The PDK used here is ASAP7 with modified .lib files: the timing, capacitance and power values were changed, while the .lef, .gds and wire RC files are unchanged. All results below are for the modified .lib, and differ from what the original PDK gives.

## src/rtl/name_tx_pkg.sv

```systemverilog
// Shared constants for the name_tx character stream source: FSM encoding,
// default idle/delimiter characters and width helpers.
package name_tx_pkg;

  localparam logic [1:0] ST_IDLE  = 2'd0;
  localparam logic [1:0] ST_SEND  = 2'd1;
  localparam logic [1:0] ST_TRAIL = 2'd2;

  localparam logic [7:0] DEF_IDLE_CHAR  = 8'h20;
  localparam logic [7:0] DEF_DELIM_CHAR = 8'h2E;

  // count must hold the value DEPTH itself, hence DEPTH+1 codes
  function automatic int cnt_width(input int depth);
    return $clog2(depth + 1);
  endfunction

  function automatic int addr_width(input int depth);
    return (depth > 1) ? $clog2(depth) : 1;
  endfunction

endpackage

```

## src/rtl/name_tx_buf.sv

```systemverilog
// Character buffer for name_tx: DEPTH x 8 register file filled in order,
// with occupancy count, full flag, synchronous clear and a combinational read port.
module name_tx_buf
  import name_tx_pkg::*;
#(
  parameter int DEPTH = 16
) (
  input  logic                        clk,
  input  logic                        reset,
  input  logic                        clr,
  input  logic                        wr_en,
  input  logic [7:0]                  wr_data,
  input  logic [cnt_width(DEPTH)-1:0] rd_idx,
  output logic [7:0]                  rd_data,
  output logic                        full,
  output logic [cnt_width(DEPTH)-1:0] count
);

  localparam int CW = cnt_width(DEPTH);
  localparam int AW = addr_width(DEPTH);

  logic [7:0]    mem [DEPTH];
  logic [CW-1:0] count_reg;
  logic          wr_ok;

  assign full  = (count_reg == CW'(DEPTH));
  assign wr_ok = wr_en && !full && !clr;
  assign count = count_reg;

  always_ff @(posedge clk) begin
    if (reset || clr) begin
      count_reg <= '0;
    end else if (wr_ok) begin
      count_reg <= count_reg + CW'(1);
    end
  end

  // Storage carries no reset; only slots below count are ever read out.
  always_ff @(posedge clk) begin
    if (wr_ok) begin
      mem[count_reg[AW-1:0]] <= wr_data;
    end
  end

  assign rd_data = (rd_idx < CW'(DEPTH)) ? mem[rd_idx[AW-1:0]] : 8'h00;

endmodule

```

## src/rtl/name_tx.sv

```systemverilog
// name_tx: buffers a string, then emits it one character per clock on `name`.
// Define NAME_TX_DELIM_EN to append DELIM_CHAR after the last character.
module name_tx
  import name_tx_pkg::*;
#(
  parameter int         DEPTH      = 16,
  parameter logic [7:0] IDLE_CHAR  = DEF_IDLE_CHAR,
  parameter logic [7:0] DELIM_CHAR = DEF_DELIM_CHAR
) (
  input  logic                        clk,
  input  logic                        reset,
  input  logic                        wr_en,
  input  logic [7:0]                  wr_data,
  input  logic                        start,
  output logic [7:0]                  name,
  output logic                        name_valid,
  output logic                        busy,
  output logic                        done,
  output logic                        full,
  output logic [cnt_width(DEPTH)-1:0] count
);

  localparam int CW = cnt_width(DEPTH);

  logic [1:0]    state_reg, state_next;
  logic [CW-1:0] idx_reg, idx_next;
  logic [7:0]    name_reg, name_next;
  logic          name_valid_reg, name_valid_next;
  logic          busy_reg, busy_next;
  logic          done_reg, done_next;
  logic          end_seq;
  logic          launch;
  logic          buf_wr;
  logic [7:0]    rd_data;

  assign launch = (state_reg == ST_IDLE) && start && (count != '0);
  // A start that launches a stream takes precedence over a same-cycle write.
  assign buf_wr = (state_reg == ST_IDLE) && wr_en && !launch;

  name_tx_buf #(
    .DEPTH(DEPTH)
  ) u_buf (
    .clk    (clk),
    .reset  (reset),
    .clr    (end_seq),
    .wr_en  (buf_wr),
    .wr_data(wr_data),
    .rd_idx (idx_reg),
    .rd_data(rd_data),
    .full   (full),
    .count  (count)
  );

  always_comb begin
    state_next      = state_reg;
    idx_next        = idx_reg;
    name_next       = name_reg;
    name_valid_next = name_valid_reg;
    busy_next       = busy_reg;
    done_next       = 1'b0;
    end_seq         = 1'b0;

    case (state_reg)
      ST_IDLE: begin
        name_next       = IDLE_CHAR;
        name_valid_next = 1'b0;
        busy_next       = 1'b0;
        // idx rests at 0 in IDLE, so rd_data already presents slot 0
        if (launch) begin
          state_next      = ST_SEND;
          name_next       = rd_data;
          name_valid_next = 1'b1;
          busy_next       = 1'b1;
          idx_next        = CW'(1);
        end
      end
      ST_SEND: begin
        if (idx_reg < count) begin
          name_next = rd_data;
          idx_next  = idx_reg + CW'(1);
        end else begin
`ifdef NAME_TX_DELIM_EN
          state_next = ST_TRAIL;
          name_next  = DELIM_CHAR;
`else
          end_seq = 1'b1;
`endif
        end
      end
`ifdef NAME_TX_DELIM_EN
      ST_TRAIL: end_seq = 1'b1;
`endif
      default: end_seq = 1'b1;
    endcase

    if (end_seq) begin
      state_next      = ST_IDLE;
      idx_next        = '0;
      name_next       = IDLE_CHAR;
      name_valid_next = 1'b0;
      busy_next       = 1'b0;
      done_next       = 1'b1;
    end
  end

  always_ff @(posedge clk) begin
    if (reset) begin
      state_reg      <= ST_IDLE;
      idx_reg        <= '0;
      name_reg       <= IDLE_CHAR;
      name_valid_reg <= 1'b0;
      busy_reg       <= 1'b0;
      done_reg       <= 1'b0;
    end else begin
      state_reg      <= state_next;
      idx_reg        <= idx_next;
      name_reg       <= name_next;
      name_valid_reg <= name_valid_next;
      busy_reg       <= busy_next;
      done_reg       <= done_next;
    end
  end

  assign name       = name_reg;
  assign name_valid = name_valid_reg;
  assign busy       = busy_reg;
  assign done       = done_reg;

endmodule

```

## config.mk

```make
export PLATFORM = asap7
export DESIGN_NAME = name_tx
export DESIGN_NICKNAME = d
export VERILOG_FILES = /design/src/rtl/name_tx_pkg.sv /design/src/rtl/name_tx_buf.sv /design/src/rtl/name_tx.sv
export SDC_FILE = /design/constraint.sdc
export NUM_CORES = 1
export LEC_CHECK = 0
export BUFFER_PORTS_ARGS = -buffer_cell BUFx2_ASAP7_75t_R
export CAP_MARGIN = 10
export CORE_UTILIZATION = 60
export CORNER = TC
export CTS_CLUSTER_DIAMETER = 40
export CTS_CLUSTER_SIZE = 14
export DETAILED_ROUTE_END_ITERATION = 10
export PLACE_DENSITY_LB_ADDON = 0.08
export SETUP_SLACK_MARGIN = 50.0
export SLEW_MARGIN = 20
export SYNTH_ARGS = -nofsm -noshare
export SYNTH_HDL_FRONTEND = slang
export SYNTH_SLANG_ARGS = --single-unit
export TC_NLDM_LIB_FILES = /design/modified/asap7sc7p5t_AO_RVT_TT_nldm_211120.lib /design/modified/asap7sc7p5t_INVBUF_RVT_TT_nldm_220122.lib /design/modified/asap7sc7p5t_OA_RVT_TT_nldm_211120.lib /design/modified/asap7sc7p5t_SIMPLE_RVT_TT_nldm_211120.lib /design/modified/asap7sc7p5t_SEQ_RVT_TT_nldm_220123.lib
```

## constraint.sdc

```tcl
# times in ps, capacitances in fF
create_clock -name clk -period 620 [get_ports clk]
set_input_delay 124 -clock clk [delete_from_list [all_inputs] [get_ports clk]]
set_output_delay 124 -clock clk [all_outputs]
set_load 0.5 [all_outputs]
```

## asap7_excerpts/config.mk

```make
# Excerpt of asap7/config.mk
# The design's config.mk overrides what is set with ?=.
export DONT_USE_CELLS          = *x1p*_ASAP7* *xp*_ASAP7*
export DONT_USE_CELLS          += SDF* ICG*
export PLACE_DENSITY ?= 0.60
export MIN_ROUTING_LAYER       ?= M2
export MIN_CLK_ROUTING_LAYER   ?= M4
export MAX_ROUTING_LAYER       ?= M7
```

## asap7_excerpts/tech.lef

```lef
# Excerpt of asap7/lef/asap7_tech_1x_201209.lef
LAYER M2
  TYPE ROUTING ;
  DIRECTION HORIZONTAL ;
  WIDTH 0.018 ;
  PITCH 0.045 0.036 ;
END M2
LAYER M3
  TYPE ROUTING ;
  DIRECTION VERTICAL ;
  PITCH 0.036 ;
  WIDTH 0.018 ;
END M3
LAYER M4
  TYPE ROUTING ;
  DIRECTION HORIZONTAL ;
  PITCH 0.048 ;
  WIDTH 0.024 ;
END M4
LAYER M5
  TYPE ROUTING ;
  DIRECTION VERTICAL ;
  PITCH 0.048 ;
  WIDTH 0.024 ;
END M5
LAYER M6
  TYPE ROUTING ;
  DIRECTION HORIZONTAL ;
  PITCH 0.064 ;
  WIDTH 0.032 ;
END M6
LAYER M7
  TYPE ROUTING ;
  DIRECTION VERTICAL ;
  PITCH 0.064 ;
  WIDTH 0.032 ;
  TYPE ROUTING ;
  DIRECTION VERTICAL ;
END M7
# Excerpt of asap7/lef/asap7sc7p5t_28_R_1x_220121a.lef
SITE asap7sc7p5t
  CLASS CORE ;
  SIZE 0.054 BY 0.270 ;
END asap7sc7p5t
```

## asap7_excerpts/setRC.tcl

```tcl
# Excerpt of asap7/setRC.tcl
# kohm/um and fF/um, for estimates until the routed wires are extracted.
set_layer_rc -layer M2 -resistance 4.62311E-02 -capacitance 1.84542E-01
set_layer_rc -layer M3 -resistance 3.63251E-02 -capacitance 1.53955E-01
set_layer_rc -layer M4 -resistance 2.03083E-02 -capacitance 1.89434E-01
set_layer_rc -layer M5 -resistance 1.93005E-02 -capacitance 1.71593E-01
set_layer_rc -layer M6 -resistance 1.18619E-02 -capacitance 1.76146E-01
set_layer_rc -layer M7 -resistance 1.25311E-02 -capacitance 1.47030E-01
set_wire_rc -signal -resistance 3.23151E-02 -capacitance 1.73323E-01
set_wire_rc -clock -resistance 5.13971E-02 -capacitance 1.44549E-01
```

## asap7_excerpts/modified/cells.lib

```liberty
/* modified .lib (not the original values) */
/* Excerpt of the modified library that the flow read. Cells: for some kinds of gate, the type with
   the most total area after synthesis of the first run. Some cells of the worst setup path after
   layout of the first run are included. Some of that path's arcs have their delay table, with only
   the index points near the path's slews and loads. Of an arc's conditions, only those that set its
   delay on the path are kept. The other tables are samples, cut to their first index points. Units
   and nominal conditions, the same in each file, are given once. Everything else is left out. */
/* /design/modified/asap7sc7p5t_AO_RVT_TT_nldm_211120.lib (modified) */
library (asap7sc7p5t_AO_RVT_TT_nldm_211120) {
  delay_model : table_lookup;
  capacitive_load_unit (1,ff);
  leakage_power_unit : "1pW";
  time_unit : "1ps";
  voltage_unit : "1V";
  nom_voltage : 0.7;
  lu_table_template (delay_template_7x7_x1) {
    variable_1 : input_net_transition;
    variable_2 : total_output_net_capacitance;
  }
  power_lut_template (power_template_7x7_x1) {
    variable_1 : input_transition_time;
    variable_2 : total_output_net_capacitance;
  }
  cell (AO21x1_ASAP7_75t_R) {
    area : 0.08748;
    leakage_power () {
      value : 48.5332;
    }
    pin (Y) {
      direction : output;
      function : "(A1 * A2) + (B)";
      timing () {
        related_pin : "A1";
        timing_sense : positive_unate;
        timing_type : combinational;
        cell_rise (delay_template_7x7_x1) {
          index_1 ("5, 10");
          index_2 ("0.72, 1.44");
          values ( \
            "27.5987, 33.0157", \
            "29.4326, 34.8469" \
          );
        }
      }
      internal_power () {
        related_pin : "B";
        when : "(!A1 * !A2)";
        rise_power (power_template_7x7_x1) {
          index_1 ("5, 10, 20");
          index_2 ("0.72, 1.44, 2.88");
          values ( \
            "0.131394, 0.136664, 0.140979", \
            "0.125986, 0.130958, 0.135431", \
            "0.120687, 0.124878, 0.130523" \
          );
        }
      }
    }
    pin (A1) {
      direction : input;
      capacitance : 0.578266;
      rise_capacitance : 0.578266;
      fall_capacitance : 0.569378;
    }
    pin (A2) {
      direction : input;
      capacitance : 0.592821;
      rise_capacitance : 0.592821;
      fall_capacitance : 0.592394;
    }
    pin (B) {
      direction : input;
      capacitance : 0.593566;
      rise_capacitance : 0.58709;
      fall_capacitance : 0.593566;
    }
  }
}
/* /design/modified/asap7sc7p5t_INVBUF_RVT_TT_nldm_220122.lib (modified) */
library (asap7sc7p5t_INVBUF_RVT_TT_nldm_211120) {
  lu_table_template (delay_template_7x7_x1) {
    variable_1 : input_net_transition;
    variable_2 : total_output_net_capacitance;
  }
  cell (BUFx2_ASAP7_75t_R) {
    area : 0.0729;
    leakage_power () {
      value : 77.7628;
    }
    pin (Y) {
      direction : output;
      function : "A";
      timing () {
        related_pin : "A";
        timing_sense : positive_unate;
        timing_type : combinational;
        cell_rise (delay_template_7x7_x1) {
          index_1 ("5, 10, 20");
          index_2 ("1.44, 2.88, 5.76");
          values ( \
            "20.2241, 24.1837, 31.319", \
            "22.3471, 26.2235, 33.4895", \
            "26.2051, 30.1077, 37.2114" \
          );
        }
      }
    }
    pin (A) {
      direction : input;
      capacitance : 0.373995;
      rise_capacitance : 0.373995;
      fall_capacitance : 0.373961;
    }
  }
  cell (INVx1_ASAP7_75t_R) {
    area : 0.04374;
    leakage_power () {
      value : 19.9519;
    }
    pin (Y) {
      direction : output;
      function : "!A";
    }
    pin (A) {
      direction : input;
      capacitance : 0.43395;
      rise_capacitance : 0.43395;
      fall_capacitance : 0.433753;
    }
  }
  cell (INVx2_ASAP7_75t_R) {
    area : 0.05832;
    pin (Y) {
      direction : output;
      function : "!A";
      timing () {
        related_pin : "A";
        timing_sense : negative_unate;
        timing_type : combinational;
        cell_rise (delay_template_7x7_x1) {
          index_1 ("40, 80, 160");
          index_2 ("5.76, 11.52, 23.04");
          values ( \
            "38.3795, 54.6483, 85.8074", \
            "52.5784, 74.3392, 106.92", \
            "72.1229, 102.233, 145.877" \
          );
        }
      }
    }
    pin (A) {
      direction : input;
      capacitance : 0.834967;
      rise_capacitance : 0.834967;
      fall_capacitance : 0.834127;
    }
  }
}
/* /design/modified/asap7sc7p5t_OA_RVT_TT_nldm_211120.lib (modified) */
library (asap7sc7p5t_OA_RVT_TT_nldm_211120) {
  lu_table_template (delay_template_7x7_x1) {
    variable_1 : input_net_transition;
    variable_2 : total_output_net_capacitance;
  }
  cell (OA211x2_ASAP7_75t_R) {
    area : 0.11664;
    leakage_power () {
      value : 90.3142;
    }
    pin (Y) {
      direction : output;
      function : "(A1 * B * C) + (A2 * B * C)";
    }
    pin (A1) {
      direction : input;
      capacitance : 0.375831;
      rise_capacitance : 0.372005;
      fall_capacitance : 0.375831;
    }
    pin (A2) {
      direction : input;
      capacitance : 0.398019;
      rise_capacitance : 0.397821;
      fall_capacitance : 0.398019;
    }
    pin (B) {
      direction : input;
      capacitance : 0.303235;
      rise_capacitance : 0.303235;
      fall_capacitance : 0.298413;
    }
    pin (C) {
      direction : input;
      capacitance : 0.31143;
      rise_capacitance : 0.31143;
      fall_capacitance : 0.304809;
    }
  }
  cell (OA21x2_ASAP7_75t_R) {
    area : 0.10206;
    pin (Y) {
      direction : output;
      function : "(A1 * B) + (A2 * B)";
      timing () {
        related_pin : "B";
        timing_sense : positive_unate;
        timing_type : combinational;
        when : "(A1 * !A2)";
        cell_rise (delay_template_7x7_x1) {
          index_1 ("40, 80, 160");
          index_2 ("1.44, 2.88, 5.76");
          values ( \
            "48.3371, 54.4663, 65.0879", \
            "58.398, 64.694, 75.4347", \
            "72.4555, 79.0498, 90.0512" \
          );
        }
      }
    }
    pin (A1) {
      direction : input;
      capacitance : 0.427107;
      rise_capacitance : 0.421302;
      fall_capacitance : 0.427107;
    }
    pin (A2) {
      direction : input;
      capacitance : 0.450366;
      rise_capacitance : 0.449621;
      fall_capacitance : 0.450366;
    }
    pin (B) {
      direction : input;
      capacitance : 0.440944;
      rise_capacitance : 0.440944;
      fall_capacitance : 0.435135;
    }
  }
}
/* /design/modified/asap7sc7p5t_SIMPLE_RVT_TT_nldm_211120.lib (modified) */
library (asap7sc7p5t_SIMPLE_RVT_TT_nldm_211120) {
  lu_table_template (delay_template_7x7_x1) {
    variable_1 : input_net_transition;
    variable_2 : total_output_net_capacitance;
  }
  power_lut_template (power_template_7x7_x1) {
    variable_1 : input_transition_time;
    variable_2 : total_output_net_capacitance;
  }
  cell (AND3x1_ASAP7_75t_R) {
    area : 0.08748;
    leakage_power () {
      value : 61.4636;
    }
    pin (Y) {
      direction : output;
      function : "(A * B * C)";
      timing () {
        related_pin : "B";
        timing_sense : positive_unate;
        timing_type : combinational;
        cell_rise (delay_template_7x7_x1) {
          index_1 ("40, 80, 160");
          index_2 ("2.88, 5.76, 11.52");
          values ( \
            "71.9374, 92.9749, 133.477", \
            "82.5321, 103.886, 144.799", \
            "97.2144, 118.707, 159.732" \
          );
        }
      }
    }
    pin (A) {
      direction : input;
      capacitance : 0.406931;
      rise_capacitance : 0.40648;
      fall_capacitance : 0.406931;
    }
    pin (B) {
      direction : input;
      capacitance : 0.38158;
      rise_capacitance : 0.38158;
      fall_capacitance : 0.37336;
    }
    pin (C) {
      direction : input;
      capacitance : 0.38108;
      rise_capacitance : 0.38108;
      fall_capacitance : 0.372101;
    }
  }
  cell (NAND2x1_ASAP7_75t_R) {
    area : 0.08748;
    leakage_power () {
      value : 59.3031;
    }
    pin (Y) {
      direction : output;
      function : "(!A) + (!B)";
      timing () {
        related_pin : "B";
        timing_sense : negative_unate;
        timing_type : combinational;
        cell_rise (delay_template_7x7_x1) {
          index_1 ("160, 320");
          index_2 ("0.72, 1.44");
          values ( \
            "60.6281, 76.5474", \
            "86.0141, 106.734" \
          );
        }
        cell_fall (delay_template_7x7_x1) {
          index_1 ("80, 160");
          index_2 ("5.76, 11.52");
          values ( \
            "77.9225, 113.683", \
            "101.917, 149.251" \
          );
        }
      }
      internal_power () {
        related_pin : "B";
        rise_power (power_template_7x7_x1) {
          index_1 ("5, 10, 20");
          index_2 ("0.72, 1.44, 2.88");
          values ( \
            "0.22104, 0.229833, 0.236955", \
            "0.212344, 0.219233, 0.227202", \
            "0.203742, 0.208984, 0.216924" \
          );
        }
      }
    }
    pin (A) {
      direction : input;
      capacitance : 0.782245;
      rise_capacitance : 0.782245;
      fall_capacitance : 0.753637;
    }
    pin (B) {
      direction : input;
      capacitance : 0.782361;
      rise_capacitance : 0.781186;
      fall_capacitance : 0.782361;
    }
  }
  cell (NOR2x1_ASAP7_75t_R) {
    area : 0.08748;
    leakage_power () {
      value : 37.7489;
    }
    pin (Y) {
      direction : output;
      function : "(!A * !B)";
      timing () {
        related_pin : "A";
        timing_sense : negative_unate;
        timing_type : combinational;
        cell_rise (delay_template_7x7_x1) {
          index_1 ("5, 10");
          index_2 ("0.72, 1.44");
          values ( \
            "10.2557, 13.356", \
            "11.9173, 15.042" \
          );
        }
      }
    }
    pin (A) {
      direction : input;
      capacitance : 0.901224;
      rise_capacitance : 0.867369;
      fall_capacitance : 0.901224;
    }
    pin (B) {
      direction : input;
      capacitance : 0.915462;
      rise_capacitance : 0.915462;
      fall_capacitance : 0.913239;
    }
  }
  cell (OR3x1_ASAP7_75t_R) {
    area : 0.08748;
    leakage_power () {
      value : 47.4175;
    }
    pin (Y) {
      direction : output;
      function : "(A) + (B) + (C)";
      timing () {
        related_pin : "A";
        timing_sense : positive_unate;
        timing_type : combinational;
        cell_rise (delay_template_7x7_x1) {
          index_1 ("5, 10, 20");
          index_2 ("0.72, 1.44");
          values ( \
            "14.3691, 17.6742", \
            "16.1788, 19.4777", \
            "19.2838, 22.5907" \
          );
        }
      }
    }
    pin (A) {
      direction : input;
      capacitance : 0.520528;
      rise_capacitance : 0.520528;
      fall_capacitance : 0.518683;
    }
    pin (B) {
      direction : input;
      capacitance : 0.486695;
      rise_capacitance : 0.476734;
      fall_capacitance : 0.486695;
    }
    pin (C) {
      direction : input;
      capacitance : 0.486946;
      rise_capacitance : 0.476056;
      fall_capacitance : 0.486946;
    }
  }
  cell (XNOR2x2_ASAP7_75t_R) {
    area : 0.16038;
    leakage_power () {
      value : 85.1533;
    }
    pin (Y) {
      direction : output;
      function : "(A * B) + (!A * !B)";
      timing () {
        related_pin : "A";
        timing_sense : positive_unate;
        timing_type : combinational;
        when : "B";
        cell_rise (delay_template_7x7_x1) {
          index_1 ("5, 10");
          index_2 ("1.44, 2.88");
          values ( \
            "33.963, 39.6948", \
            "35.7537, 41.4848" \
          );
        }
      }
    }
    pin (A) {
      direction : input;
      capacitance : 0.992108;
      rise_capacitance : 0.987761;
      fall_capacitance : 0.992108;
    }
    pin (B) {
      direction : input;
      capacitance : 0.959155;
      rise_capacitance : 0.959155;
      fall_capacitance : 0.852485;
    }
  }
}
/* /design/modified/asap7sc7p5t_SEQ_RVT_TT_nldm_220123.lib (modified) */
library (asap7sc7p5t_SEQ_RVT_TT_nldm_220123) {
  lu_table_template (delay_template_7x7) {
    variable_1 : input_net_transition;
    variable_2 : total_output_net_capacitance;
  }
  power_lut_template (passive_power_template_7x1) {
    variable_1 : input_transition_time;
  }
  cell (DFFHQNx1_ASAP7_75t_R) {
    area : 0.2916;
    leakage_power () {
      value : 160.816;
    }
    pin (QN) {
      direction : output;
      function : "IQN";
      timing () {
        related_pin : "CLK";
        timing_sense : non_unate;
        timing_type : rising_edge;
        cell_fall (delay_template_7x7) {
          index_1 ("5, 10, 20");
          index_2 ("2.88, 5.76, 11.52");
          values ( \
            "78.9862, 95.6374, 123.284", \
            "81.3154, 97.9671, 125.607", \
            "85.6988, 102.355, 130.004" \
          );
        }
      }
    }
    pin (CLK) {
      direction : input;
      capacitance : 0.493725;
      rise_capacitance : 0.493446;
      fall_capacitance : 0.493725;
      internal_power () {
        when : "(!D * !QN)";
        fall_power (passive_power_template_7x1) {
          index_1 ("5, 10");
          values ( \
            "0.573837, 0.570405" \
          );
        }
      }
    }
    pin (D) {
      direction : input;
      capacitance : 0.581175;
      rise_capacitance : 0.581175;
      fall_capacitance : 0.577934;
    }
    ff (IQN,IQNN) {
      clocked_on : "CLK";
      next_state : "!D";
    }
  }
}
```

# results with the modified .lib
# Word-level counts from Yosys, hierarchy flattened
# Memory sizes are Yosys's and may differ from the RTL's. A register that Yosys moved wholly into a read port is not among the register bits.
# Cells that the tools add are included.
# word_totals
wordCells,46
n_memories,1
out_inout_bits,17
inputBits,12
register_bits,21
mem_bits_rw,128
# memory_table
memory,words,word_bits,rd,rd_clocked_by_memory_dff,write_ports,line,text
u_buf.mem,16,8,1,1,1,name_tx_buf.sv:22,logic [7:0] mem [DEPTH];
# classes
add_sub_neg,2
muxes,15
n_lt_le_gt_ge,2
n_reduce_logical,17
eq_ne,3
# op_table
operator,n
$mux W8,3
$pmux W8 S2,1
$add A5 B1 Y5 const B,2
$mux W5,2
$pmux W5 S2,1
$mux W4,2
$logic_and A1 B1 Y1,6
$eq A5 B5 Y1 const B,1
$lt A5 B5 Y1,1
$lt A5 B5 Y1 const B,1
$mux W1,5
$reduce_bool A5 Y1,1
$ne A2 B2 Y1 const B,2
$reduce_and A2 Y1,2
$logic_not A1 Y1,3
$reduce_and A3 Y1,1
$logic_not A2 Y1,1
$pmux W1 S2,1
$reduce_bool A2 Y1,1
$reduce_or A2 Y1,1
$logic_or A1 B1 Y1,1

# Longest topological paths before layout
# Gate-level depths: netlist of the first run.
# logic_depth
ltp_word,9
ltp_mapped,9
mapped_depth_nobuf,5

# By module
# Synthesis of the first run repeated with hierarchy kept, for this count alone.
# hier_totals
hier_cells,768
area_unflattened_um2,102.760
# by_module_without_submodules
module,area_per_inst_um2,cells_per_inst,seq_area_each_um2,instances
name_tx_buf,91.548,676,38.783,1
name_tx,11.212,92,4.666,1

# Worst setup path after synthesis of the first run
# OpenSTA, ideal clock, no wires.
# synth_timing
path_kind,input to register
startpoint,input start
endpoint,memory u_buf.mem[8][5]
n_path_buf,1
path_stages,6
setup_slack_ps,195.8
arrival_time_ps,396.3
required_ps,592.1
setup_time_ps,27.9
path_cell_list,INVx1 AND5x1 NAND2x1 BUFx2 NAND2x1 OA21x2
# synth_via
elab_chain_len,8
# synth_lines
item,line,text
from (decl),name_tx.sv:14,"input logic start,"
$logic_and A1 B1 Y1 (2 in series),name_tx.sv:36,assign launch = (state_reg == ST_IDLE) && start && (count != '0);
$logic_not A1 Y1,name_tx.sv:38,assign buf_wr = (state_reg == ST_IDLE) && wr_en && !launch;
$logic_and A1 B1 Y1,name_tx.sv:38,
$logic_and A1 B1 Y1 (2 in series),name_tx_buf.sv:27,assign wr_ok = wr_en && !full && !clr;
$mux W1,name_tx_buf.sv:40,if (wr_ok) begin
$mux W1 (implied by the code),name_tx_buf.sv:41,mem[count_reg[AW-1:0]] <= wr_data;
to (decl),name_tx_buf.sv:22,
# Every way passes these cells.

# Final worst setup path of the first run
# layout_timing
startpoint,register u_buf.count_reg[2] (netlist: u_buf.count[2])
endpoint,memory u_buf.mem[14][4]
# layout_via
elab_chain_len,8
word_cells_on_any_way,14
classes_between,order compare (1); eq/ne (1); mux (4); reduce/logical (8)
# layout_lines
item,line,text
from (decl),name_tx_buf.sv:23,logic [CW-1:0] count_reg;
from (signal assigned),name_tx_buf.sv:34,count_reg <= count_reg + CW'(1);
"parallel branches: the longest is 8 deep, another holds $lt A5 B5 Y1",-,
# Parallel ways; which one is timed is not known.

# Use of the excerpt's cells after synthesis of the first run
# synth_cell_usage
cell,n,total_area_um2
DFFHQNx1,153,44.615
AO21x1,114,9.973
NAND2x1,103,9.010
NOR2x1,81,7.086
OA211x2,57,6.648
OA21x2,44,4.491
BUFx2,61,4.447
INVx1,89,3.893
AND3x1,28,2.449
OR3x1,13,1.137
XNOR2x2,6,0.962
INVx2,2,0.117
other types (18),88,9.623
all cells,839,104.451

# Slew, load and delay along the final worst setup path of the first run
# With extracted wires. A load is pins plus wire; the timer also models wire resistance, so a delay can differ from the table's value at that load.
# layout_path_start
path_kind,register to register
launch_clock_arrival_ps,89.7
# layout_arcs
cell,pins,edges,input_wire_delay_ps,in_slew_ps,fanout,output_load_fF,arc_delay_ps,out_arrival_ps
DFFHQNx1,CLK to QN,rise to fall,0.0,17.7,8,5.50,99.4,189.1
INVx2,A to Y,fall to rise,0.8,71.6,9,6.48,51.9,241.8
AND3x1,B to Y,rise to rise,0.9,63.1,11,7.06,107.6,350.3
NAND2x1,B to Y,rise to fall,1.5,123.9,13,9.87,119.8,471.7
NAND2x1,B to Y,fall to rise,2.5,167.6,1,0.54,57.9,532.1
OA21x2,B to Y,rise to rise,0.0,62.3,1,0.84,51.3,583.4
# layout_path_end
arrival_time_ps,583.5
required_ps,689.8
setup_slack_ps,106.3

# results with the modified .lib
==> flow_summary.ini, run 1 <==
[power_and_ir_drop]
p_seq_share_pct = 47.0
p_int_uw = 608
pwr_density_cell_nw_per_um2 = 7680
p_switching_uw = 234
switching_share_pct = 27.8
combPwrFrac_pct = 26.3
vdd_drop_max_v = 0.00218
clockPowerShare_pct = 26.7
leakagePower_nw = 60.8

[clock_network]
cts_post_setup_buffers_inserted = 0
clock_path_buffers = 2
clk_latency_ps = 91
cts_root_buffer = BUFx4
cts_made_buffers = 17
postCtsHoldBufs = 0
cts_tree = done
h-tree-depth = 4
clock-sinks = 153
path_clk_slew_ps = 18
cts_resized = 0

[worst_setup_path]
cp.depth = 5
crit_buf_inv = 1
r2r-end = u_buf.mem[14][4]$_DFFE_PP_
rr_worst_depth = 5
end_kind = flip-flop
path_cells = INVx2, AND3x1, NAND2x1, NAND2x1, OA21x2
worstPathArrival_ps = 584
crit_path_max_fanout = 13
startpoint = u_buf.count[2]$_SDFFE_PP0P_
crit_family = simple AND/OR/NAND/NOR gates
r2r_slack_ps = 106
crit_path_frequent_cell = NAND2x1
worstReg2RegStart = u_buf.count[2]$_SDFFE_PP0P_
critPathCapture = u_buf.mem[14][4]$_DFFE_PP_
required_ps = 690
critPathLaunchType = flip-flop
crit_type = reg2reg
slowest_stage = NAND2x1
cp_slowest_stage_delay_ps = 120

[flow_run]
maxCapViolCount = 0

[layout]
nFillCells = 852
instances_no_fill = 923
drive_above_1_share_pct = 24.9
final_nets = 826
area_delta_synth_final_pct = 4.94
largest_register_ffs = 128
diodes = 0

[sta]
finalCriticalPeriod_ps = 514
setup_tns_ps = 0
hold_viol_final = 0
slew_violations = 0
fin_skew_ps = 5.83
min_period_over_period_pct = 82.9
fmax_mhz = 1950
relSlewSlack_pct = 39.6
rsz0062_at_grt = false
setup_viol = 0
tightest_slew_ps = 193

[logic_synthesis]
ys_warn_count = 1
ys_ff_latch = 153
yosysMostFrequentCell = DFFHQNx1
yosysSeqAreaShare_pct = 42.7
syn_nets = 851
ys_top_cells_by_area = DFFHQNx1 (43%), AO21x1 (9.5%), NAND2x1 (8.6%), NOR2x1 (6.8%), OA211x2 (6.4%)
syn_area_um2 = 104
synth_cells = 839
ys_dominant_reg_cell = DFFHQNx1
synth_common_cells = DFFHQNx1 (153), AO21x1 (114), NAND2x1 (103)
ys_types = 30
syn_avg_cell_area_um2 = 0.124
synth_top_area_share_pct = 42.7
ys_async_sr_fraction_pct = 0
synth_area_leader_cell = DFFHQNx1

[floorplanning]
io_pins = 29
start_util_pct = 61.4
fp.dieH_um = 15.2
dieArea_um2 = 231
placementRows = 48
die_x_um = 15.2
core-area_um2 = 170

[place]
gp_congestion = 0.566
dp_cells = 891
place_hpwl_um = 1350
portBuffers = 28

[routing]
ant_nets = 0
postRouteWirelength_um = 2010
drc = 0
viasPerCell = 7.52
drt-wirelength-per-cell_um = 2.18
first_pass_iters = 3
drt_iter0_drc = 225
vias = 6941

[global_routing]
grt_pass1_wl_um = 3160
grt-ovfl-total = 0
grt_pass1_vias = 6215
track_usage_pct = 11.0
grt_max_degree = 77

[status]
status = completed

[hold_path]
hold_class = in2reg
cells in the final DEF (no fill, tap or decap), types with 2 or more instances in the layout:
cell and count:
AND2x2 17, AND3x1 28, AND4x1 11, AND5x1 3, AO21x1 114, AO22x1 5
BUFx10 19, BUFx2 28, BUFx6f 8, DFFHQNx1 151, DFFHQNx2 2, INVx1 89
INVx2 2, INVx4 6, INVx5 4, INVx6 3, NAND2x1 103, NOR2x1 81
OA211x2 57, OA21x2 44, OA33x2 3, OAI21x1 14, OR2x2 2, OR3x1 13
OR4x1 5, OR5x1 2, XNOR2x2 6
through the flow:
stage	power, mW	hold slack (ps)	util, %	cell area [µm²]	setup WS, ps
after floorplan	0.600	70.5	-	104	196
after detailed placement	0.626	73.6	61.3	104	115
after global routing	0.863	53.2	64.5	110	84.9
final	0.842	57.5	64.5	110	106
after CTS	0.842	54.7	64.5	110	111
after global placement	0.624	72.4	61.3	104	127
logic make-up after synthesis:
kind of cell / synth area share, %
AOI/OAI and AO/OA: 23.3
DFF: 42.7
buffers and inverters: 10.1
and+or+nand+nor: 23.0
xor gates and xnor gates: 0.921
cell type report:
cell class	count	area (µm²)	share of cell area, %
Clock buffer	20	3.98	3.63
Sequential cell	153	44.6	40.7
Multi-Input combinational cell	513	49.3	45.0
Timing Repair Buffer	36	3.21	2.93
Clock inverter	12	1.46	1.33
Inverter	93	4.18	3.82
Tap cell	96	2.80	2.55
how the worst min path moves through the flow:
stage	endpoint	slack, ps	start	cells past startpoint
finish	done$_SDFF_PP0_	58	reset	3
global route	done$_SDFF_PP0_	53	reset	3
CTS	done$_SDFF_PP0_	55	reset	3
detailed placement	u_buf.mem[5][0]$_DFFE_PP_	74	u_buf.mem[5][0]$_DFFE_PP_	1
global placement	u_buf.mem[5][0]$_DFFE_PP_	72	u_buf.mem[5][0]$_DFFE_PP_	1
floorplan	u_buf.mem[5][0]$_DFFE_PP_	70	u_buf.mem[5][0]$_DFFE_PP_	1
layer usage:
layer | global-route usage (%) | share of wire [%] | wire (µm) | up-vias
M6 | 0 | 0 | 0 | 0
M5 | 2.95 | 2.3 | 47 | 0
M2 | 25.9 | 39 | 791 | 3819
M1 | - | - | - | 2711
M7 | 0 | 0 | 0 | -
M4 | 2.27 | 8.4 | 170 | 40
M3 | 22.2 | 50 | 1000 | 371
worst reg2reg max path, delay by kind of cell (launching register included):
kind / cells / stage delay [ps]
and+or+nand+nor: 3 / 290
DFF: 1 / 99
buffers and inverters: 1 / 53
AOI/OAI and AO/OA: 1 / 51
power groups by stage:
stage | combinational, mW | sequential (mW) | clock [mW]
final | 0.222 | 0.396 | 0.224
after floorplan | 0.200 | 0.400 | 0
after global routing | 0.232 | 0.398 | 0.234
after CTS | 0.221 | 0.396 | 0.226
after detailed placement | 0.220 | 0.406 | 0
after global placement | 0.218 | 0.406 | 0
No activity file was read; power rests on OpenSTA's default activity.
==> run 2, diff against run 1 <==
clock period = 534 ps   (was 620 ps; I/O delays follow)
# results with the modified .lib
==> run 2 against run 1 <==
Wire length down 1.9%. Die area unchanged. Sequential share of layout area down 0.43 points. Flip-flop and latch count unchanged. Count of clock-buffer cells in the layout up 1. Critical path type unchanged. Highest routed layer unchanged.
==> flow_summary.ini, run 2 (synthesis gave the netlist of run 1 again) <==
[routing]
drt_iter0_drc = 216
wl_m2_um = 794
dr_wl_m4_um = 165
drc = 0
drt-wirelength-per-cell_um = 2.12
vias = 6832
viasPerCell = 7.34
first_pass_iters = 4
postRouteWirelength_um = 1970
ant_nets = 0
m3_length_um = 974

[worst_setup_path]
rr_worst_depth = 5
slowest_stage = DFFHQNx2
crit_family = simple AND/OR/NAND/NOR gates
cp_slowest_stage_delay_ps = 106
cp.depth = 5
critPathLaunchType = flip-flop
crit_type = reg2reg
end_kind = flip-flop
crit_buf_inv = 0
required_ps = 602
path_cells = AND5x2, OAI21x1, AND2x2, OA211x2, AND4x1
worstPathArrival_ps = 534
crit_path_max_fanout = 10

[global_routing]
grt-ovfl-total = 0
track_usage_pct = 10.9
grt_pass1_vias = 6208
grt_pass1_wl_um = 3130
grt_max_degree = 77

[sta]
worst_hold_slack_ps = 40.0
slew_violations = 0
min_period_over_period_pct = 87.4
finalCriticalPeriod_ps = 467
tightest_slew_ps = 193
hold_viol_final = 0
fmax_mhz = 2140
rsz0062_at_grt = false
setup_tns_ps = 0
setup_viol = 0
fin_skew_ps = 7.12
relSlewSlack_pct = 39.8

[hold_path]
hold_class = in2reg
hold_depth = 3

[power_and_ir_drop]
leakagePower_nw = 62.8
pwr_density_cell_nw_per_um2 = 8810
vdd_drop_max_v = 0.00244
power.total_uw = 977

[floorplanning]
core-area_um2 = 170
dieArea_um2 = 231
die_x_um = 15.2
fp.dieH_um = 15.2
io_pins = 29
start_util_pct = 61.4
placementRows = 48

[layout]
largest_register_ffs = 128
final_cell_mix = DFFHQNx1 (149), AO21x1 (114), NAND2x1 (103), INVx1 (89), NOR2x1 (81)
diodes = 0
utilization_pct = 65.2
layout.cells.most_common = DFFHQNx1
final_nets = 834
area_delta_synth_final_pct = 6.14
fin_area_um2 = 111
nFillCells = 884
drive_above_1_share_pct = 25.9

[place]
place_hpwl_um = 1340
portBuffers = 28
placedInstanceArea_um2 = 105
gp_congestion = 0.556

[clock_network]
clk_latency_ps = 92
postCtsHoldBufs = 0
clock-sinks = 153
path_clk_slew_ps = 19
cts_made_buffers = 17
cts_root_buffer = BUFx4
clock_path_buffers = 2
h-tree-depth = 4
cts_tree = done

[flow_run]
maxCapViolCount = 0

[status]
status = completed
[run 2: power breakdown]
| group | internal (mW) | total (mW) | switching [mW] |
|---|---|---|---|
| Combinational | 0.152 | 0.258 | 0.106 |
| Clock | 0.130 | 0.262 | 0.132 |
| Sequential | 0.427 | 0.457 | 0.0293 |
| Total | 0.709 | 0.977 | 0.267 |
[run 2: path summary, 6_finish.rpt]
path,start,to,slack [ps]
hold / removal,reset,done$_SDFF_PP0_,40
setup reg to reg,u_buf.count[1]$_SDFFE_PP0P_,name[1]$_SDFFE_PP0P_,67
setup / recovery,u_buf.count[1]$_SDFFE_PP0P_,name[1]$_SDFFE_PP0P_,67
hold reg to reg,u_buf.mem[5][0]$_DFFE_PP_,u_buf.mem[5][0]$_DFFE_PP_,73
[run 2: cell type report]
cell class / count / area, µm² / share of cell area, %
well taps: 96 / 2.80 / 2.52
flip-flops and latches: 153 / 44.7 / 40.3
clock buffers: 21 / 4.10 / 3.70
multi-input cells: 513 / 49.3 / 44.5
inverters: 93 / 4.18 / 3.77
repair buffers: 44 / 4.37 / 3.95
clock inverters: 11 / 1.40 / 1.26
[run 2: timing repair]
item                                    4_1_cts  5_1_grt
resized for setup                             0        2
endpoints found under the setup margin        0        7
setup buffers                                 0        3
[run 2: worst register-to-register path: cells and delay by family, from the launching register on]
family / cells / stage delay [ps]
flip-flops: 1 / 106
AND/OR/NAND/NOR: 3 / 220
AO/OA/AOI/OAI: 2 / 118
[run 2: through the flow]
| step | std cells | worst slack, ps |
|---|---|---|
| after CTS | 928 | 51.7 |
| after global routing | 931 | 53.9 |
| after detailed placement | 896 | 48.2 |
| after global placement | 896 | 56.0 |
| after floorplan | 839 | 127 |
| final | 931 | 67.5 |
[run 2: routing by layer]
layer / vias up / track usage, % / part of all wire [%]
M1: 2727 / - / -
M2: 3726 / 26.0 / 40
M3: 345 / 21.7 / 49
M4: 34 / 2.44 / 8.4
M5: 0 / 2.70 / 2.0
M6: 0 / 0 / 0
M7: - / 0 / 0
==> run 3, diff against run 2 <==
REMOVE_ABC_BUFFERS = 1   (was unset)
# results with the modified .lib
==> run 3 against run 2 <==
Utilization hardly changed. Worst hold slack better by 4.6 ps. Die area stayed put. Clock skew is 1.6 ps lower. Clock power hardly changed. Register-to-register slack better by 4 ps. Critical path depth stayed put. Largest power group unchanged.
==> flow_summary.ini, run 3 (synthesis gave the netlist of run 1 again) <==
[routing]
vias = 6793
ant_nets = 0
drt-wirelength-per-cell_um = 2.11
m3_length_um = 948
wl_m2_um = 801
viasPerCell = 7.33
drt_iter0_drc = 205
postRouteWirelength_um = 1950
first_pass_iters = 4
dr_wl_m4_um = 177
drc = 0

[power_and_ir_drop]
leakagePower_nw = 61.6
switching_share_pct = 28.2
pwr_density_cell_nw_per_um2 = 8790
p_seq_share_pct = 47.1
clockPowerShare_pct = 26.7
p_switching_uw = 274
vdd_drop_max_v = 0.00287
p_int_uw = 699
combPwrFrac_pct = 26.1

[layout]
area_delta_synth_final_pct = 6.07
drive_above_1_share_pct = 25.3
layout.cells.most_common = DFFHQNx1
utilization_pct = 65.1
final_cell_mix = DFFHQNx1 (151), AO21x1 (114), NAND2x1 (103), INVx1 (89), NOR2x1 (81)
largest_register_ffs = 128
diodes = 0
final_nets = 830

[worst_setup_path]
startpoint = u_buf.count[1]$_SDFFE_PP0P_
critPathLaunchType = flip-flop
crit_type = reg2reg
end_kind = flip-flop
required_ps = 603
worstPathArrival_ps = 532
crit_path_max_fanout = 10
worstReg2RegStart = u_buf.count[1]$_SDFFE_PP0P_

[clock_network]
cts_resized = 0
cts_post_setup_buffers_inserted = 0
cts_tree = done
clock-sinks = 153
cts_root_buffer = BUFx4
h-tree-depth = 4
clk_latency_ps = 90
path_clk_slew_ps = 19
cts_made_buffers = 17
clock_path_buffers = 2
postCtsHoldBufs = 0

[global_routing]
grt_max_degree = 77
grt_pass1_wl_um = 3070
grt_pass1_vias = 6150
track_usage_pct = 10.5
grt-ovfl-total = 0

[place]
gp_congestion = 0.543
portBuffers = 28
place_hpwl_um = 1310
dp_slack_ps = 83.5

[sta]
hold_viol_final = 0
fin_skew_ps = 5.54
rsz0062_at_grt = false
finalCriticalPeriod_ps = 463
setup_viol = 0
fmax_mhz = 2160
tightest_slew_ps = 180
setup_tns_ps = 0
relSlewSlack_pct = 43.6
worst_hold_slack_ps = 44.5
min_period_over_period_pct = 86.7
worst_slack_ps = 71.2
slew_violations = 0

[hold_path]
hp-start = reset
hold_class = in2reg

[floorplanning]
dieArea_um2 = 231
die_x_um = 15.2
fp.dieH_um = 15.2
io_pins = 29
core-area_um2 = 170
start_util_pct = 61.4
placementRows = 48

[flow_run]
maxCapViolCount = 0

[status]
status = completed
==> run 3: layout make-up <==
class                   count  area (µm²)
flip-flops and latches    153        44.6
fillers                   933        59.3
repair buffers             40        3.79
multi-input cells         513        49.3
clock buffers              18        3.57
inverters                  93        4.18
well taps                  96        2.80
clock inverters            14        2.46
==> run 3: worst paths after layout <==
path / endpoint / slack, ps / cells past startpoint
min: done$_SDFF_PP0_ / 45 / 3
max reg2reg: name[0]$_SDFFE_PP0P_ / 71 / 5
max: name[0]$_SDFFE_PP0P_ / 71 / 5
min reg2reg: u_buf.mem[5][1]$_DFFE_PP_ / 73 / 1
==> run 3: metal layers <==
layer,share of wire (%),track usage (%),vias to the layer above
M5,1.2,2.25,0
M2,41,25.4,3703
M7,0,0,-
M3,49,21.1,350
M6,0,0,0
M1,-,-,2719
M4,9.1,2.51,21
==> run 3: through the flow <==
stage / power [mW] / cell area (µm²) / cells
floorplan: 0.684 / 98.1 / 759
global placement: 0.722 / 105 / 895
detailed placement: 0.725 / 105 / 895
finish: 0.973 / 111 / 927
CTS: 0.975 / 111 / 927
global route: 1.00 / 111 / 927
==> run 3: worst max-delay path: stages (launching register included) <==
cell and delay (ps):
DFFHQNx1 109, AND5x2 98, OAI21x1 45, AND2x2 58, OA211x2 63, AND4x1 66
==> run 3: power by group through the flow <==
stage | combinational, mW | sequential (mW) | clock, mW
final | 0.254 | 0.459 | 0.260
after global routing | 0.267 | 0.461 | 0.272
after CTS | 0.254 | 0.459 | 0.262
after detailed placement | 0.253 | 0.472 | 0
after global placement | 0.250 | 0.471 | 0
after floorplan | 0.206 | 0.479 | 0
